The PDK used here is IHP SG13G2 with a modified .lib file: the timing, capacitance and power values were changed, while the .lef, .gds and wire RC files are unchanged. All results below are for the modified .lib, and differ from what the original PDK gives.

### config.mk
export PLATFORM = ihp-sg13g2
export DESIGN_NAME = br_lite_ni
export DESIGN_NICKNAME = d
export VERILOG_FILES = /design/src/rtl/br_lite_ni.sv
export SDC_FILE = /design/constraint.sdc
export NUM_CORES = 1
export LEC_CHECK = 0
export ABC_AREA = 1
export BUFFER_PORTS_ARGS = -buffer_cell sg13g2_buf_2
export CORE_UTILIZATION = 57
export CTS_BUF_LIST = sg13g2_buf_4 sg13g2_buf_8 sg13g2_buf_16
export DETAILED_ROUTE_END_ITERATION = 12
export LIB_FILES = /design/modified/sg13g2_stdcell_typ_1p20V_25C.lib
export PLACE_DENSITY = 0.89
export SLEW_MARGIN = 20
export SYNTH_ARGS = -nofsm -noshare
export SYNTH_HDL_FRONTEND = slang
export SYNTH_SLANG_ARGS = --single-unit
### constraint.sdc
create_clock -name clk_i -period 8.9 [get_ports clk_i]
set_clock_uncertainty 0.2 [all_clocks]
set_input_delay 1.335 -clock clk_i [delete_from_list [all_inputs] [get_ports clk_i]]
set_output_delay 1.335 -clock clk_i [all_outputs]
set_load 0.03 [all_outputs]
### src/rtl/br_lite_ni.sv
// BrLite local network interface: PE requests become router flits on the TX side;
// router deliveries are queued in a first-word-fall-through FIFO on the RX side.
package br_lite_pkg;
  localparam int ADDR_W    = 16;
  localparam int PAYLOAD_W = 16;
  localparam int ID_W      = 8;

  typedef enum logic [1:0] {
    BR_SVC_ALL   = 2'd0,
    BR_SVC_TGT   = 2'd1,
    BR_SVC_CLEAR = 2'd2,
    BR_SVC_MON   = 2'd3
  } br_svc_t;

  typedef struct packed {
    logic [ADDR_W-1:0]    source;
    logic [ADDR_W-1:0]    target;
    br_svc_t              service;
    logic [PAYLOAD_W-1:0] payload;
    logic [ID_W-1:0]      id;
  } br_data_t;

  typedef enum logic [1:0] {TX_IDLE = 2'd0, TX_REQ = 2'd1, TX_WAIT = 2'd2} tx_state_e;
  typedef enum logic {RX_IDLE = 1'b0, RX_ACK = 1'b1} rx_state_e;
endpackage

// Handshakes: PE side uses valid/ready (transfer on the edge where both are high,
// no combinational path from valid to ready); router side uses 4-phase req/ack
// (req rises, ack rises, req falls, ack falls, one transfer per cycle of the four).
module br_lite_ni
  import br_lite_pkg::*;
#(
  parameter logic [ADDR_W-1:0] ADDRESS  = '0,
  parameter int                RX_DEPTH = 4
) (
  input  logic                 clk_i,
  input  logic                 rst_i,
  input  logic                 tx_valid_i,
  output logic                 tx_ready_o,
  input  br_svc_t              tx_service_i,
  input  logic [ADDR_W-1:0]    tx_target_i,
  input  logic [PAYLOAD_W-1:0] tx_payload_i,
  output logic                 br_req_o,
  input  logic                 br_ack_i,
  output br_data_t             br_flit_o,
  input  logic                 br_busy_i,
  input  logic                 br_req_i,
  output logic                 br_ack_o,
  input  br_data_t             br_flit_i,
  output logic                 rx_valid_o,
  input  logic                 rx_ready_i,
  output br_data_t             rx_data_o,
  output logic [7:0]           rx_clear_cnt_o,
  output tx_state_e            tx_state_o,
  output rx_state_e            rx_state_o
);
  localparam int AW    = $clog2(RX_DEPTH);
  localparam int CNT_W = AW + 1;

  tx_state_e            tx_state_q, tx_state_d;
  logic                 br_req_q, br_req_d;
  br_data_t             br_flit_q, br_flit_d;
  logic [ID_W-1:0]      id_cnt_q, id_cnt_d;

  rx_state_e            rx_state_q, rx_state_d;
  logic                 br_ack_q, br_ack_d;
  logic [7:0]           clr_cnt_q, clr_cnt_d;

  br_data_t             mem_q [RX_DEPTH];
  br_data_t             mem_d [RX_DEPTH];
  logic [AW-1:0]        wr_ptr_q, wr_ptr_d;
  logic [AW-1:0]        rd_ptr_q, rd_ptr_d;
  logic [CNT_W-1:0]     count_q, count_d;
  logic                 push;
  logic                 pop;

  assign tx_ready_o     = (tx_state_q == TX_IDLE) && !br_busy_i;
  assign br_req_o       = br_req_q;
  assign br_flit_o      = br_flit_q;
  assign br_ack_o       = br_ack_q;
  assign rx_clear_cnt_o = clr_cnt_q;
  assign rx_valid_o     = (count_q != '0);
  assign rx_data_o      = mem_q[rd_ptr_q];
  assign pop            = rx_valid_o && rx_ready_i;
  assign tx_state_o     = tx_state_q;
  assign rx_state_o     = rx_state_q;

  always_comb begin
    tx_state_d = tx_state_q;
    br_req_d   = br_req_q;
    br_flit_d  = br_flit_q;
    id_cnt_d   = id_cnt_q;
    case (tx_state_q)
      TX_IDLE: begin
        // Services other than ALL/TGT are swallowed without consuming an id.
        if (tx_valid_i && tx_ready_o &&
            (tx_service_i == BR_SVC_ALL || tx_service_i == BR_SVC_TGT)) begin
          br_flit_d.source  = ADDRESS;
          br_flit_d.target  = tx_target_i;
          br_flit_d.service = tx_service_i;
          br_flit_d.payload = tx_payload_i;
          br_flit_d.id      = id_cnt_q;
          br_req_d          = 1'b1;
          tx_state_d        = TX_REQ;
        end
      end
      TX_REQ: begin
        if (br_ack_i) begin
          br_req_d   = 1'b0;
          id_cnt_d   = id_cnt_q + 1'b1;
          tx_state_d = TX_WAIT;
        end
      end
      TX_WAIT: begin
        if (!br_ack_i) tx_state_d = TX_IDLE;
      end
      default: tx_state_d = TX_IDLE;
    endcase
  end

  always_comb begin
    rx_state_d = rx_state_q;
    br_ack_d   = br_ack_q;
    clr_cnt_d  = clr_cnt_q;
    push       = 1'b0;
    case (rx_state_q)
      RX_IDLE: begin
        if (br_req_i) begin
          if (br_flit_i.service == BR_SVC_CLEAR) begin
            if (clr_cnt_q != 8'hFF) clr_cnt_d = clr_cnt_q + 8'd1;
            br_ack_d   = 1'b1;
            rx_state_d = RX_ACK;
          end else if (count_q < CNT_W'(RX_DEPTH)) begin
            // Uses the registered count, so a pop this cycle cannot free a slot.
            push       = 1'b1;
            br_ack_d   = 1'b1;
            rx_state_d = RX_ACK;
          end
        end
      end
      RX_ACK: begin
        if (!br_req_i) begin
          br_ack_d   = 1'b0;
          rx_state_d = RX_IDLE;
        end
      end
      default: rx_state_d = RX_IDLE;
    endcase
  end

  always_comb begin
    mem_d    = mem_q;
    wr_ptr_d = wr_ptr_q;
    rd_ptr_d = rd_ptr_q;
    count_d  = count_q;
    if (push) begin
      mem_d[wr_ptr_q] = br_flit_i;
      wr_ptr_d        = wr_ptr_q + 1'b1;
    end
    if (pop) rd_ptr_d = rd_ptr_q + 1'b1;
    case ({push, pop})
      2'b10:   count_d = count_q + CNT_W'(1);
      2'b01:   count_d = count_q - CNT_W'(1);
      default: count_d = count_q;
    endcase
  end

  always_ff @(posedge clk_i or posedge rst_i) begin
    if (rst_i) begin
      tx_state_q <= TX_IDLE;
      br_req_q   <= 1'b0;
      br_flit_q  <= '0;
      id_cnt_q   <= '0;
      rx_state_q <= RX_IDLE;
      br_ack_q   <= 1'b0;
      clr_cnt_q  <= '0;
      mem_q      <= '{default: '0};
      wr_ptr_q   <= '0;
      rd_ptr_q   <= '0;
      count_q    <= '0;
    end else begin
      tx_state_q <= tx_state_d;
      br_req_q   <= br_req_d;
      br_flit_q  <= br_flit_d;
      id_cnt_q   <= id_cnt_d;
      rx_state_q <= rx_state_d;
      br_ack_q   <= br_ack_d;
      clr_cnt_q  <= clr_cnt_d;
      mem_q      <= mem_d;
      wr_ptr_q   <= wr_ptr_d;
      rd_ptr_q   <= rd_ptr_d;
      count_q    <= count_d;
    end
  end
endmodule
### ihp-sg13g2_excerpts/config.mk
# Excerpt of ihp-sg13g2/config.mk
# The design's config.mk overrides what is set with ?=.
export DONT_USE_CELLS += \
sg13g2_lgcp_1 \
sg13g2_sighold \
sg13g2_slgcp_1 \
sg13g2_dfrbp_2
export IO_PLACER_V ?= Metal2
export IO_PLACER_H ?= Metal3
export MIN_ROUTING_LAYER    ?= Metal2
export MAX_ROUTING_LAYER    ?= Metal5
### ihp-sg13g2_excerpts/tech.lef
# Excerpt of ihp-sg13g2/lef/sg13g2_tech.lef
LAYER Metal1
  TYPE ROUTING ;
  DIRECTION HORIZONTAL ;
  PITCH 0.42 ;
  WIDTH 0.16 ;
END Metal1
LAYER Metal2
  TYPE ROUTING ;
  DIRECTION VERTICAL ;
  PITCH 0.48 ;
  WIDTH 0.20 ;
END Metal2
LAYER Metal3
  TYPE ROUTING ;
  DIRECTION HORIZONTAL ;
  PITCH 0.42 ;
  WIDTH 0.20 ;
END Metal3
LAYER Metal4
  TYPE ROUTING ;
  DIRECTION VERTICAL ;
  PITCH 0.48 ;
  WIDTH 0.20 ;
END Metal4
LAYER Metal5
  TYPE ROUTING ;
  DIRECTION HORIZONTAL ;
  PITCH 0.42 ;
  WIDTH 0.20 ;
END Metal5
# Excerpt of ihp-sg13g2/lef/sg13g2_stdcell.lef
SITE CoreSite
  CLASS CORE ;
  SIZE 0.48 BY 3.78 ;
END CoreSite
### ihp-sg13g2_excerpts/setRC.tcl
# Excerpt of ihp-sg13g2/setRC.tcl
# Resistance in kohm and capacitance in pF, per um of wire. Final timing uses extracted values instead.
set_layer_rc -layer Metal2 -resistance 2.53519E-03 -capacitance 1.69121E-04
set_layer_rc -layer Metal3 -resistance 1.54329E-03 -capacitance 1.82832E-04
set_layer_rc -layer Metal4 -resistance 6.31424E-04 -capacitance 1.66454E-04
set_layer_rc -layer Metal5 -resistance 6.84051E-04 -capacitance 8.57431E-05
set_wire_rc -signal -resistance 2.07259E-03 -capacitance 1.73072E-04
set_wire_rc -clock -resistance 2.48603E-03 -capacitance 1.44812E-04
### ihp-sg13g2_excerpts/modified/cells.lib
/* modified .lib (not the original values) */
/* Excerpt of the modified library that the flow read. Cells: for some kinds of gate, the type with
   the most total area after synthesis (run 1). Some cells of the worst setup path after synthesis
   (run 1) are included. Delay tables are given for some arcs of that path, cut to the rows and
   columns near its slews and loads. The other tables are samples, cut to their first index points.
   Everything else is left out. */
/* /design/modified/sg13g2_stdcell_typ_1p20V_25C.lib (modified) */
library (sg13g2_stdcell_typ_1p20V_25C) {
  delay_model : table_lookup;
  capacitive_load_unit (1,pf);
  leakage_power_unit : "1pW";
  time_unit : "1ns";
  voltage_unit : "1V";
  nom_voltage : 1.2;
  power_lut_template (POWER_7x7ds1) {
    variable_1 : input_transition_time;
    variable_2 : total_output_net_capacitance;
  }
  lu_table_template (TIMING_DELAY_7x7ds1) {
    variable_1 : input_net_transition;
    variable_2 : total_output_net_capacitance;
  }
  power_lut_template (passive_POWER_7x1ds1) {
    variable_1 : input_transition_time;
  }
  cell (sg13g2_a21oi_1) {
    area : 9.072;
    cell_leakage_power : 132.793;
    pin (Y) {
      direction : "output";
      function : "!((A1*A2)+B1)";
      max_capacitance : 0.3;
      timing () {
        related_pin : "A1";
        timing_sense : negative_unate;
        timing_type : combinational;
        cell_rise (TIMING_DELAY_7x7ds1) {
          index_1 ("0.0186, 0.0966");
          index_2 ("0.001, 0.0234");
          values ( \
            "0.0440956, 0.167981", \
            "0.0682889, 0.198492" \
          );
        }
      }
      internal_power () {
        related_pin : "B1";
        rise_power (POWER_7x7ds1) {
          index_1 ("0.0186, 0.0966");
          index_2 ("0.001, 0.0234, 0.039");
          values ( \
            "0.00227092, 0.00272402, 0.00268222", \
            "0.00221073, 0.00247201, 0.00252065" \
          );
        }
      }
    }
    pin (A1) {
      direction : "input";
      capacitance : 0.00340573;
      rise_capacitance : 0.00337409;
      fall_capacitance : 0.00343737;
    }
    pin (A2) {
      direction : "input";
      capacitance : 0.00344592;
      rise_capacitance : 0.00349828;
      fall_capacitance : 0.00339357;
    }
    pin (B1) {
      direction : "input";
      capacitance : 0.00325247;
      rise_capacitance : 0.00333214;
      fall_capacitance : 0.0031728;
    }
  }
  cell (sg13g2_buf_8) {
    area : 23.5872;
    cell_leakage_power : 464.102;
    pin (X) {
      direction : "output";
      function : "A";
      max_capacitance : 2.4;
      timing () {
        related_pin : "A";
        timing_sense : positive_unate;
        timing_type : combinational;
        cell_rise (TIMING_DELAY_7x7ds1) {
          index_1 ("0.0186, 0.0966, 0.174");
          index_2 ("0.001, 0.1872");
          values ( \
            "0.0441376, 0.101682", \
            "0.074006, 0.132479", \
            "0.093438, 0.153462" \
          );
        }
      }
    }
    pin (A) {
      direction : "input";
      capacitance : 0.00762354;
      rise_capacitance : 0.00775088;
      fall_capacitance : 0.00749622;
    }
  }
  cell (sg13g2_dfrbpq_1) {
    area : 48.9888;
    cell_leakage_power : 393.097;
    pin (Q) {
      direction : "output";
      function : "IQ";
      max_capacitance : 0.3;
      timing () {
        related_pin : "CLK";
        timing_sense : non_unate;
        timing_type : rising_edge;
        cell_rise (TIMING_DELAY_7x7ds1) {
          index_1 ("0.0186, 0.0966");
          index_2 ("0.001, 0.0234, 0.039");
          values ( \
            "0.137555, 0.194969, 0.233087", \
            "0.170617, 0.228538, 0.266758" \
          );
        }
      }
    }
    pin (CLK) {
      direction : "input";
      capacitance : 0.00329592;
      rise_capacitance : 0.00353353;
      fall_capacitance : 0.00301871;
      internal_power () {
        rise_power (passive_POWER_7x1ds1) {
          index_1 ("0.0186, 0.0966");
          values ( \
            "0.0110468, 0.0106605" \
          );
        }
      }
    }
    pin (D) {
      direction : "input";
      capacitance : 0.00168935;
      rise_capacitance : 0.00167734;
      fall_capacitance : 0.00170137;
    }
    pin (RESET_B) {
      direction : "input";
      capacitance : 0.00605313;
      rise_capacitance : 0.00606494;
      fall_capacitance : 0.00604327;
    }
    ff (IQ,IQN) {
      clear : "RESET_B'";
      clocked_on : "CLK";
      next_state : "D";
    }
  }
  cell (sg13g2_inv_1) {
    area : 5.4432;
    cell_leakage_power : 77.4939;
    pin (Y) {
      direction : "output";
      function : "!(A)";
      max_capacitance : 0.3;
      timing () {
        related_pin : "A";
        timing_sense : negative_unate;
        timing_type : combinational;
        cell_rise (TIMING_DELAY_7x7ds1) {
          index_1 ("0.0186, 0.0966");
          index_2 ("0.001, 0.0234");
          values ( \
            "0.0205647, 0.0848969", \
            "0.0398334, 0.127379" \
          );
        }
      }
    }
    pin (A) {
      direction : "input";
      capacitance : 0.00286745;
      rise_capacitance : 0.0029192;
      fall_capacitance : 0.00281571;
    }
  }
  cell (sg13g2_mux2_1) {
    area : 18.144;
    cell_leakage_power : 258.656;
    pin (X) {
      direction : "output";
      function : "(!S*A0)+(S*A1)";
      max_capacitance : 0.3;
      timing () {
        related_pin : "A0";
        timing_sense : positive_unate;
        timing_type : combinational;
        cell_rise (TIMING_DELAY_7x7ds1) {
          index_1 ("0.0186, 0.0966, 0.174");
          index_2 ("0.001, 0.0234");
          values ( \
            "0.0886492, 0.167891", \
            "0.128499, 0.208114", \
            "0.155616, 0.236233" \
          );
        }
      }
    }
    pin (A0) {
      direction : "input";
      capacitance : 0.00250249;
      rise_capacitance : 0.00254071;
      fall_capacitance : 0.00246427;
    }
    pin (A1) {
      direction : "input";
      capacitance : 0.00259615;
      rise_capacitance : 0.00263421;
      fall_capacitance : 0.00255809;
    }
    pin (S) {
      direction : "input";
      capacitance : 0.00454528;
      rise_capacitance : 0.00458693;
      fall_capacitance : 0.00450363;
    }
  }
  cell (sg13g2_nand2_1) {
    area : 7.2576;
    cell_leakage_power : 76.3709;
    pin (Y) {
      direction : "output";
      function : "!(A*B)";
      max_capacitance : 0.3;
      timing () {
        related_pin : "A";
        timing_sense : negative_unate;
        timing_type : combinational;
        cell_rise (TIMING_DELAY_7x7ds1) {
          index_1 ("0.0186, 0.0966");
          index_2 ("0.001, 0.0234");
          values ( \
            "0.0279431, 0.106838", \
            "0.0537579, 0.159301" \
          );
        }
      }
    }
    pin (A) {
      direction : "input";
      capacitance : 0.00225103;
      rise_capacitance : 0.00228356;
      fall_capacitance : 0.00221849;
    }
    pin (B) {
      direction : "input";
      capacitance : 0.00232293;
      rise_capacitance : 0.0024149;
      fall_capacitance : 0.00223096;
    }
  }
  cell (sg13g2_nor2_1) {
    area : 7.2576;
    cell_leakage_power : 76.2896;
    pin (Y) {
      direction : "output";
      function : "!(A+B)";
      max_capacitance : 0.3;
    }
    pin (A) {
      direction : "input";
      capacitance : 0.00307109;
      rise_capacitance : 0.0030423;
      fall_capacitance : 0.00309987;
    }
    pin (B) {
      direction : "input";
      capacitance : 0.00294825;
      rise_capacitance : 0.0030227;
      fall_capacitance : 0.00287379;
    }
  }
  cell (sg13g2_nor3_2) {
    area : 16.3296;
    pin (Y) {
      direction : "output";
      function : "!(A+B+C)";
      max_capacitance : 0.6;
      timing () {
        related_pin : "C";
        timing_sense : negative_unate;
        timing_type : combinational;
        cell_rise (TIMING_DELAY_7x7ds1) {
          index_1 ("0.0186, 0.0966");
          index_2 ("0.001, 0.0468");
          values ( \
            "0.065743, 0.360007", \
            "0.0987289, 0.401631" \
          );
        }
      }
    }
    pin (A) {
      direction : "input";
      capacitance : 0.00581729;
      rise_capacitance : 0.00575085;
      fall_capacitance : 0.00588372;
    }
    pin (B) {
      direction : "input";
      capacitance : 0.00580932;
      rise_capacitance : 0.00580765;
      fall_capacitance : 0.00581097;
    }
    pin (C) {
      direction : "input";
      capacitance : 0.00562757;
      rise_capacitance : 0.00580058;
      fall_capacitance : 0.00545455;
    }
  }
  cell (sg13g2_o21ai_1) {
    area : 9.072;
    cell_leakage_power : 155.767;
    pin (Y) {
      direction : "output";
      function : "!((A1+A2)*B1)";
      max_capacitance : 0.3;
      timing () {
        related_pin : "A1";
        timing_sense : negative_unate;
        timing_type : combinational;
        cell_rise (TIMING_DELAY_7x7ds1) {
          index_1 ("0.0186, 0.0966");
          index_2 ("0.001, 0.0234");
          values ( \
            "0.0608258, 0.203501", \
            "0.086767, 0.232989" \
          );
        }
      }
      internal_power () {
        related_pin : "B1";
        rise_power (POWER_7x7ds1) {
          index_1 ("0.0186, 0.0966, 0.174");
          index_2 ("0.001, 0.0234, 0.039");
          values ( \
            "0.00150174, 0.00195714, 0.00195038", \
            "0.00136574, 0.00174785, 0.0017824", \
            "0.00149723, 0.00161957, 0.00174049" \
          );
        }
      }
    }
    pin (A1) {
      direction : "input";
      capacitance : 0.00276467;
      rise_capacitance : 0.00284063;
      fall_capacitance : 0.00268871;
    }
    pin (A2) {
      direction : "input";
      capacitance : 0.00273929;
      rise_capacitance : 0.00289258;
      fall_capacitance : 0.002586;
    }
    pin (B1) {
      direction : "input";
      capacitance : 0.0026319;
      rise_capacitance : 0.00270569;
      fall_capacitance : 0.0025581;
    }
  }
  cell (sg13g2_tielo) {
    area : 7.2576;
    cell_leakage_power : 36.4442;
    pin (L_LO) {
      direction : "output";
      function : "0";
    }
  }
  cell (sg13g2_xnor2_1) {
    area : 14.5152;
    cell_leakage_power : 239.563;
    pin (Y) {
      direction : "output";
      function : "!(A^B)";
      max_capacitance : 0.3;
      timing () {
        related_pin : "A";
        timing_sense : non_unate;
        timing_type : combinational;
        cell_rise (TIMING_DELAY_7x7ds1) {
          index_1 ("0.0186, 0.0966, 0.174");
          index_2 ("0.001, 0.0234, 0.039");
          values ( \
            "0.0630995, 0.216241, 0.320563", \
            "0.0950478, 0.253556, 0.3583", \
            "0.114895, 0.285786, 0.391434" \
          );
        }
      }
    }
    pin (A) {
      direction : "input";
      capacitance : 0.00449743;
      rise_capacitance : 0.00452398;
      fall_capacitance : 0.00447088;
    }
    pin (B) {
      direction : "input";
      capacitance : 0.00407065;
      rise_capacitance : 0.00408769;
      fall_capacitance : 0.00405361;
    }
  }
}
Results with the modified .lib:
Cells and area after synthesis (run 1), for the excerpt's cell types
cells by type
  cell              number  total area (µm²)
  dfrbpq_1          302     14794.6
  o21ai_1           369     3347.6
  a21oi_1           121     1097.7
  nand2_1           139     1008.8
  nor2_1            120     870.9
  inv_1             133     723.9
  mux2_1            37      671.3
  buf_8             20      471.7
  xnor2_1           13      188.7
  nor3_2            3       49.0
  tielo             1       7.3
  other types (16)  186     2001.3
  all cells         1444    25232.9

Cell delays on the worst setup path before layout (run 1)
No wires, ideal clock.

start of the path
  path kind = input to output
  input arrival = 1.3350 ns

arc by arc
  cell    pins    edge in and out  slew at the input (ns)  load (pF)  cell delay (ns)
  nor3_2  C -> Y  fall -> rise     0.0000                  0.0324     0.2582

at the end point
  arrival time = 1.5932 ns
  data required time = 7.3650 ns
  slack = 5.7718 ns

Results with the modified .lib:
==> results of run 1 <==
-- cells by family after synthesis --
family | after synthesis | share of synthesized area, %
buffers and inverters | 253 | 8.945
multiplexers | 37 | 2.661
XOR/XNOR | 17 | 0.9779
flip-flops | 302 | 58.63
AND/OR/NAND/NOR | 343 | 11.09
AO/OA/AOI/OAI | 491 | 17.67
other | 1 | 0.02876
-- Yosys cell counts --
master | instances | area share [%]
xnor2_1 | 13 | 0.75
tielo | 1 | 0.029
nand3b_1 | 2 | 0.10
mux2_1 | 37 | 2.7
inv_2 | 4 | 0.12
buf_1 | 57 | 1.6
nand3_1 | 7 | 0.25
xor2_1 | 4 | 0.23
inv_1 | 133 | 2.9
nand2_2 | 61 | 2.6
buf_2 | 18 | 0.65
buf_8 | 20 | 1.9
inv_4 | 1 | 0.043
buf_16 | 5 | 0.90
a21oi_1 | 121 | 4.4
nand4_1 | 3 | 0.13
nand2_1 | 139 | 4.0
a21o_1 | 1 | 0.050
nor2_1 | 120 | 3.5
nand2b_1 | 1 | 0.036
dfrbpq_1 | 302 | 59
o21ai_1 | 369 | 13
nor3_2 | 3 | 0.19
nor2b_1 | 2 | 0.072
buf_4 | 15 | 0.86
nor2b_2 | 1 | 0.050
nor2_2 | 4 | 0.17
-- state kept, by name, summed over array words and instances (netlist names) --
| signal | count |
|---|---|
| mem_q | 232 |
| br_flit_o | 42 |
| id_cnt_q | 8 |
| rx_clear_cnt_o | 8 |
| count_q | 3 |
| rd_ptr_q | 2 |
| tx_state_o | 2 |
| wr_ptr_q | 2 |
| br_ack_o | 1 |
| br_req_o | 1 |
| rx_state_o | 1 |
-- per-layer routing --
metal | share of wire (%) | global-route usage, % | vias up
Metal5 | 0 | 0 | -
Metal4 | 3.4 | 0.2155 | 0
Metal3 | 42 | 15.34 | 304
Metal2 | 55 | 27.27 | 5190
Metal1 | - | - | 5657
-- power breakdown --
group	total [uW]	switching, uW	internal (uW)
logic	1450	1000	445
registers	2860	194	2660
clock network	964	396	567
-- layout make-up --
type	instances	area, um2
Sequential cell	302	14790
Fill cell	1934	14470
Multi-Input combinational cell	888	8174
Timing Repair Buffer	393	3239
Clock buffer	50	2050
Inverter	138	763.9
Tie cell	16	116.1
-- cell usage in the layout, fill, tap and decap left out, types with 7 or more instances in the layout --
master and n:
a21oi_1 121, buf_1 180, buf_16 40, buf_2 213, buf_8 10, dfrbpq_1 302
inv_1 133, mux2_1 37, nand2_1 139, nand2_2 61, nand3_1 7, nor2_1 120
o21ai_1 369, tielo 16, xnor2_1 13
-- how the worst max path moves through the flow --
stage | startpoint | to | slack [ns] | cells past startpoint
after detailed placement | br_flit_i[24] | mem_q[207] | 5.61 | 12
after CTS | br_busy_i | tx_ready_o | 5.77 | 3
final | br_busy_i | tx_ready_o | 5.76 | 3
after global placement | br_flit_i[24] | mem_q[207] | 5.67 | 12
after global routing | br_flit_i[24] | mem_q[207] | 5.65 | 12
after floorplan | rst_i | br_ack_o | 1.25 | 1
-- per-stage QoR --
stage	setup slack (ns)	utilization, %	cell area [um2]	cells
after floorplan	1.249	-	25340	1459
after global placement	5.670	62.11	27090	1737
after detailed placement	5.612	62.11	27090	1737
after CTS	5.766	66.82	29140	1787
after global routing	5.646	66.82	29140	1787
final	5.763	66.82	29140	1787
-- worst max-delay path: cells and delay by family --
family	cells	cell delay, ns
buf+inv	2	0.17
simple gates	1	0.10
==> flow_summary.toml, run 1 <==
[power_and_ir_drop]
power_uw = 5270
powerDensity_nw_per_um2 = 180.9
ir_drop_mv = 4.831
p_leak_uw = 0.7983

[placement]
numPortBuffers = 213
gp_congestion = 0.5606
hpwl_um = 37270

[sta]
worst_pin_slew_ns = 0.4061
hold_violations = 0
setup_viol = 0
rsz0062_at_grt = "false"
whs_ns = 0.06401
drv_fanout = 0
timing.fmax_mhz = 318.8
final.setup.tns_ns = 0
period_share_pct = 35.25
relSlewSlack_pct = 83.80
slew_violations = 0
period_needed_ns = 3.137

[clocking]
cts_root_buf = "buf_8"
cts_setup_buffers = 0
cts_tree = "built"
numClockSinks = 302
ctsHoldBuffers = 0
post_cts_resized = 0
ctsHtreeMaxLevel = 3
cts_buffer_depth = 3
cts_buffers = 47
clock_latency_ns = 0.22
clk_pin_slew_worst_paths_ns = 0.02

[setup_path]
critical_path_required_ns = 7.37
reg2regPathDepth = 10
regToRegStartpoint = "rx_state_o"
path_cells = "buf_2 > nor3_2 > buf_2"
cp.arrival_ns = 1.60
rrSetupSlack_ns = 6.86
start_kind = "input pin"
end_kind = "primary output"
worstReg2RegEnd = "mem_q[207]"
critPathMaxStageDelay_ns = 0.12
critPathMaxFanout = 2
path_class = "in -> out"
cp_slowest_cell = "buf_2"
path_common_cell = "buf_2"

[routing]
viasPerCell = 6.240
first_pass_iters = 5
vias = 11150
wl_metal4_um = 1678
drc = 0
drt_iter0_markers = 724
wl_um = 48660
ant_nets = 0
wl_metal2_um = 26650
metal3_length_um = 20330
wl_per_cell_um = 27.23

[die]
start_util_pct = 57.86
nWellTaps = 0
coreArea_um2 = 43610
die_w_um = 245.4
die_area_um2 = 60220
pin_count = 230
dieHeight_um = 245.4
rows = 55

[min_path]
hold_start = "mem_q[15]"
worst_hold_path.endpoint = "mem_q[15]"
hold_depth = 2
hold_class = "reg -> reg"

[synthesis]
ys_ff_latch = 302
synth_cells = 1444
synth_area_um2 = 25230
syn_area_per_cell_um2 = 17.47
ys_warn_count = 1
yosysUniqueCellTypes = 27
ys_seq_area_share_pct = 58.63

[grt]
grt_pass1_vias = 11130
grt_pass1_wl_um = 76280
antenna_found_initial = 0
globalRouteOverflowTotal = 0
grt_use_total_pct = 10.38
grt_start_max_net_pins = 9

[finish]
nNetsFinal = 1885
antenna_cells = 0
synthToLayoutAreaGrowth_pct = 15.47
drive_gt1_share_pct = 18.86

[run_status]
outcome = "completed"

[job]
maxCapViolations = 0
Note: power is estimated with default switching activity, not from simulation.
==> run 2, diff against run 1 <==
--- a/config.mk
+++ b/config.mk
@@ -7,11 +7,11 @@
 export LEC_CHECK = 0
 export ABC_AREA = 1
 export BUFFER_PORTS_ARGS = -buffer_cell sg13g2_buf_2
-export CORE_UTILIZATION = 57
+export CORE_UTILIZATION = 51
 export CTS_BUF_LIST = sg13g2_buf_4 sg13g2_buf_8 sg13g2_buf_16
 export DETAILED_ROUTE_END_ITERATION = 12
 export LIB_FILES = /design/modified/sg13g2_stdcell_typ_1p20V_25C.lib
-export PLACE_DENSITY = 0.89
+export PLACE_DENSITY = 0.85
 export SLEW_MARGIN = 20
 export SYNTH_ARGS = -nofsm -noshare
 export SYNTH_HDL_FRONTEND = slang
==> constraint.sdc (replaced) <==
create_clock -name clk_i -period 2.8 [get_ports clk_i]
set_clock_uncertainty 0.2 [all_clocks]
set_input_delay 0.42 -clock clk_i [delete_from_list [all_inputs] [get_ports clk_i]]
set_output_delay 0.42 -clock clk_i [all_outputs]
set_load 0.03 [all_outputs]
Results with the modified .lib:
==> run 2 against run 1 <==
Power grew to 3.2 times the previous value. Critical path type is now reg -> out. Global-route usage decreased by 0.98 points. Largest power group unchanged. Highest routed layer unchanged. Worst setup slack got worse by 5.1 ns.
==> flow_summary.toml, run 2 (same netlist as run 1, synthesis figures left out) <==
[grt]
grt_start_max_net_pins = 9
grt_pass1_vias = 11190
grt_use_total_pct = 9.394
grt_pass1_wl_um = 75200
globalRouteOverflowTotal = 0
antenna_found_initial = 0

[die]
dieHeight_um = 257.4
pin_count = 230
die_w_um = 257.4
start_util_pct = 51.90
coreArea_um2 = 48620
rows = 58
nWellTaps = 0
die_area_um2 = 66270

[finish]
n_fill_cell = 2411
antenna_cells = 0
nNetsFinal = 1915
synthToLayoutAreaGrowth_pct = 16.46
final_common_cell = "o21ai_1"
largest_register_ffs = 232
seq_area_um2 = 14790
layout_common_cells = "369 x o21ai_1, 302 x dfrbpq_1, 223 x buf_2"
largest-register = "mem_q"
multi_input_area_um2 = 8174
drive_gt1_share_pct = 19.21
final_core_util_pct = 60.44

[min_path]
hold_start = "br_flit_o[25]"
hold_depth = 2
hold_class = "reg -> reg"

[sta]
setup_viol = 0
drv_fanout = 0
worst_pin_slew_ns = 0.4507
slew_violations = 0
period_needed_ns = 2.149
hold_violations = 0
relSlewSlack_pct = 82.02
rsz0062_at_grt = "false"
period_share_pct = 76.75
final.setup.tns_ns = 0
timing.fmax_mhz = 465.3
finalWorstSetupSlack_ns = 0.6510

[setup_path]
start_kind = "flip-flop"
critPathMaxStageDelay_ns = 0.20
cp.arrival_ns = 1.53
worstReg2RegEnd = "mem_q[127]"
path_cells = "buf_1 > buf_1 > buf_1 > buf_1 > buf_1 > buf_1 > buf_1 > a21oi_1 > o21ai_1 > o21ai_1 > buf_2"
path_delay_family = "buffers and inverters"
path_class = "reg -> out"
path_buf_inv = 8
end_kind = "primary output"
crit_cells = 11
rrSetupSlack_ns = 1.06
cp-startpoint = "rd_ptr_q[0]"
path_common_cell = "buf_1"
cp-endpoint = "rx_data_o[55]"
critical_path_required_ns = 2.18
reg2regPathDepth = 9
critPathMaxFanout = 7
regToRegStartpoint = "rx_state_o"
cp_slowest_cell = "dfrbpq_1"

[clocking]
cts_buffers = 47
post_cts_resized = 0
cts_tree = "built"
clk_pin_slew_worst_paths_ns = 0.02
cts_buffer_depth = 3
cts_root_buf = "buf_8"
ctsHoldBuffers = 0
ctsHtreeMaxLevel = 3
clock_latency_ns = 0.22
cts_setup_buffers = 0
numClockSinks = 302

[routing]
wl_per_cell_um = 26.62
drc = 0
drt_iter0_markers = 825
wl_um = 48360
first_pass_iters = 5
metal3_length_um = 20610
viasPerCell = 6.131
vias = 11140
wl_metal4_um = 1276
ant_nets = 0
wl_metal2_um = 26470

[power_and_ir_drop]
ir_drop_mv = 8.442
p_leak_uw = 0.9744
powerDensity_nw_per_um2 = 570.2

[placement]
place_ws_ns = 0.6619
numPortBuffers = 213
gp_congestion = 0.5735
hpwl_um = 37710

[run_status]
outcome = "completed"

[job]
maxCapViolations = 0
run 2: area by class of cell:
| type | count | share of cell area, % |
|---|---|---|
| Tie cell | 16 | 0.3952 |
| Inverter | 138 | 2.618 |
| Sequential cell | 302 | 50.35 |
| Timing Repair Buffer | 423 | 11.85 |
| Clock buffer | 50 | 6.977 |
| Multi-Input combinational cell | 888 | 27.82 |
run 2: worst min-delay path by stage:
stage / end
2_1_floorplan: mem_q[115]
4_1_cts: br_flit_o[25]
3_3_place_gp: br_flit_o[25]
5_1_grt: br_flit_o[25]
3_5_place_dp: br_flit_o[25]
6_report: br_flit_o[25]
run 2: metal layers:
layer | global-route usage [%] | part of all wire (%) | vias up
Metal3 | 14.38 | 43 | 282
Metal4 | 0.05877 | 2.6 | 0
Metal2 | 24.08 | 55 | 5151
Metal1 | - | - | 5707
Metal5 | 0 | 0 | -
run 2: worst reg2reg max path: stages, from the launching register on:
cell	delay [ns]
dfrbpq_1	0.18
nor3_2	0.15
nand2_2	0.16
inv_2	0.07
nand2_2	0.08
nor2_2	0.31
buf_2	0.20
buf_1	0.15
nand2_2	0.08
o21ai_1	0.05
run 2: report_power, final:
part           switching [uW]  internal, uW  total (uW)
Clock                    1260          1800        3060
Combinational            3180          1430        4610
Sequential                621          8470        9090
Total                    5060         11700       16800
run 2: through the flow:
stage               total power [uW]  instance area (um2)  hold WS [ns]  instances
floorplan                      12090                25350       0.04332       1459
global placement               13460                27340       0.04592       1767
detailed placement             13690                27340       0.04562       1767
CTS                            16800                29390       0.05215       1817
global route                   17570                29390       0.06427       1817
finish                         16760                29390       0.04905       1817
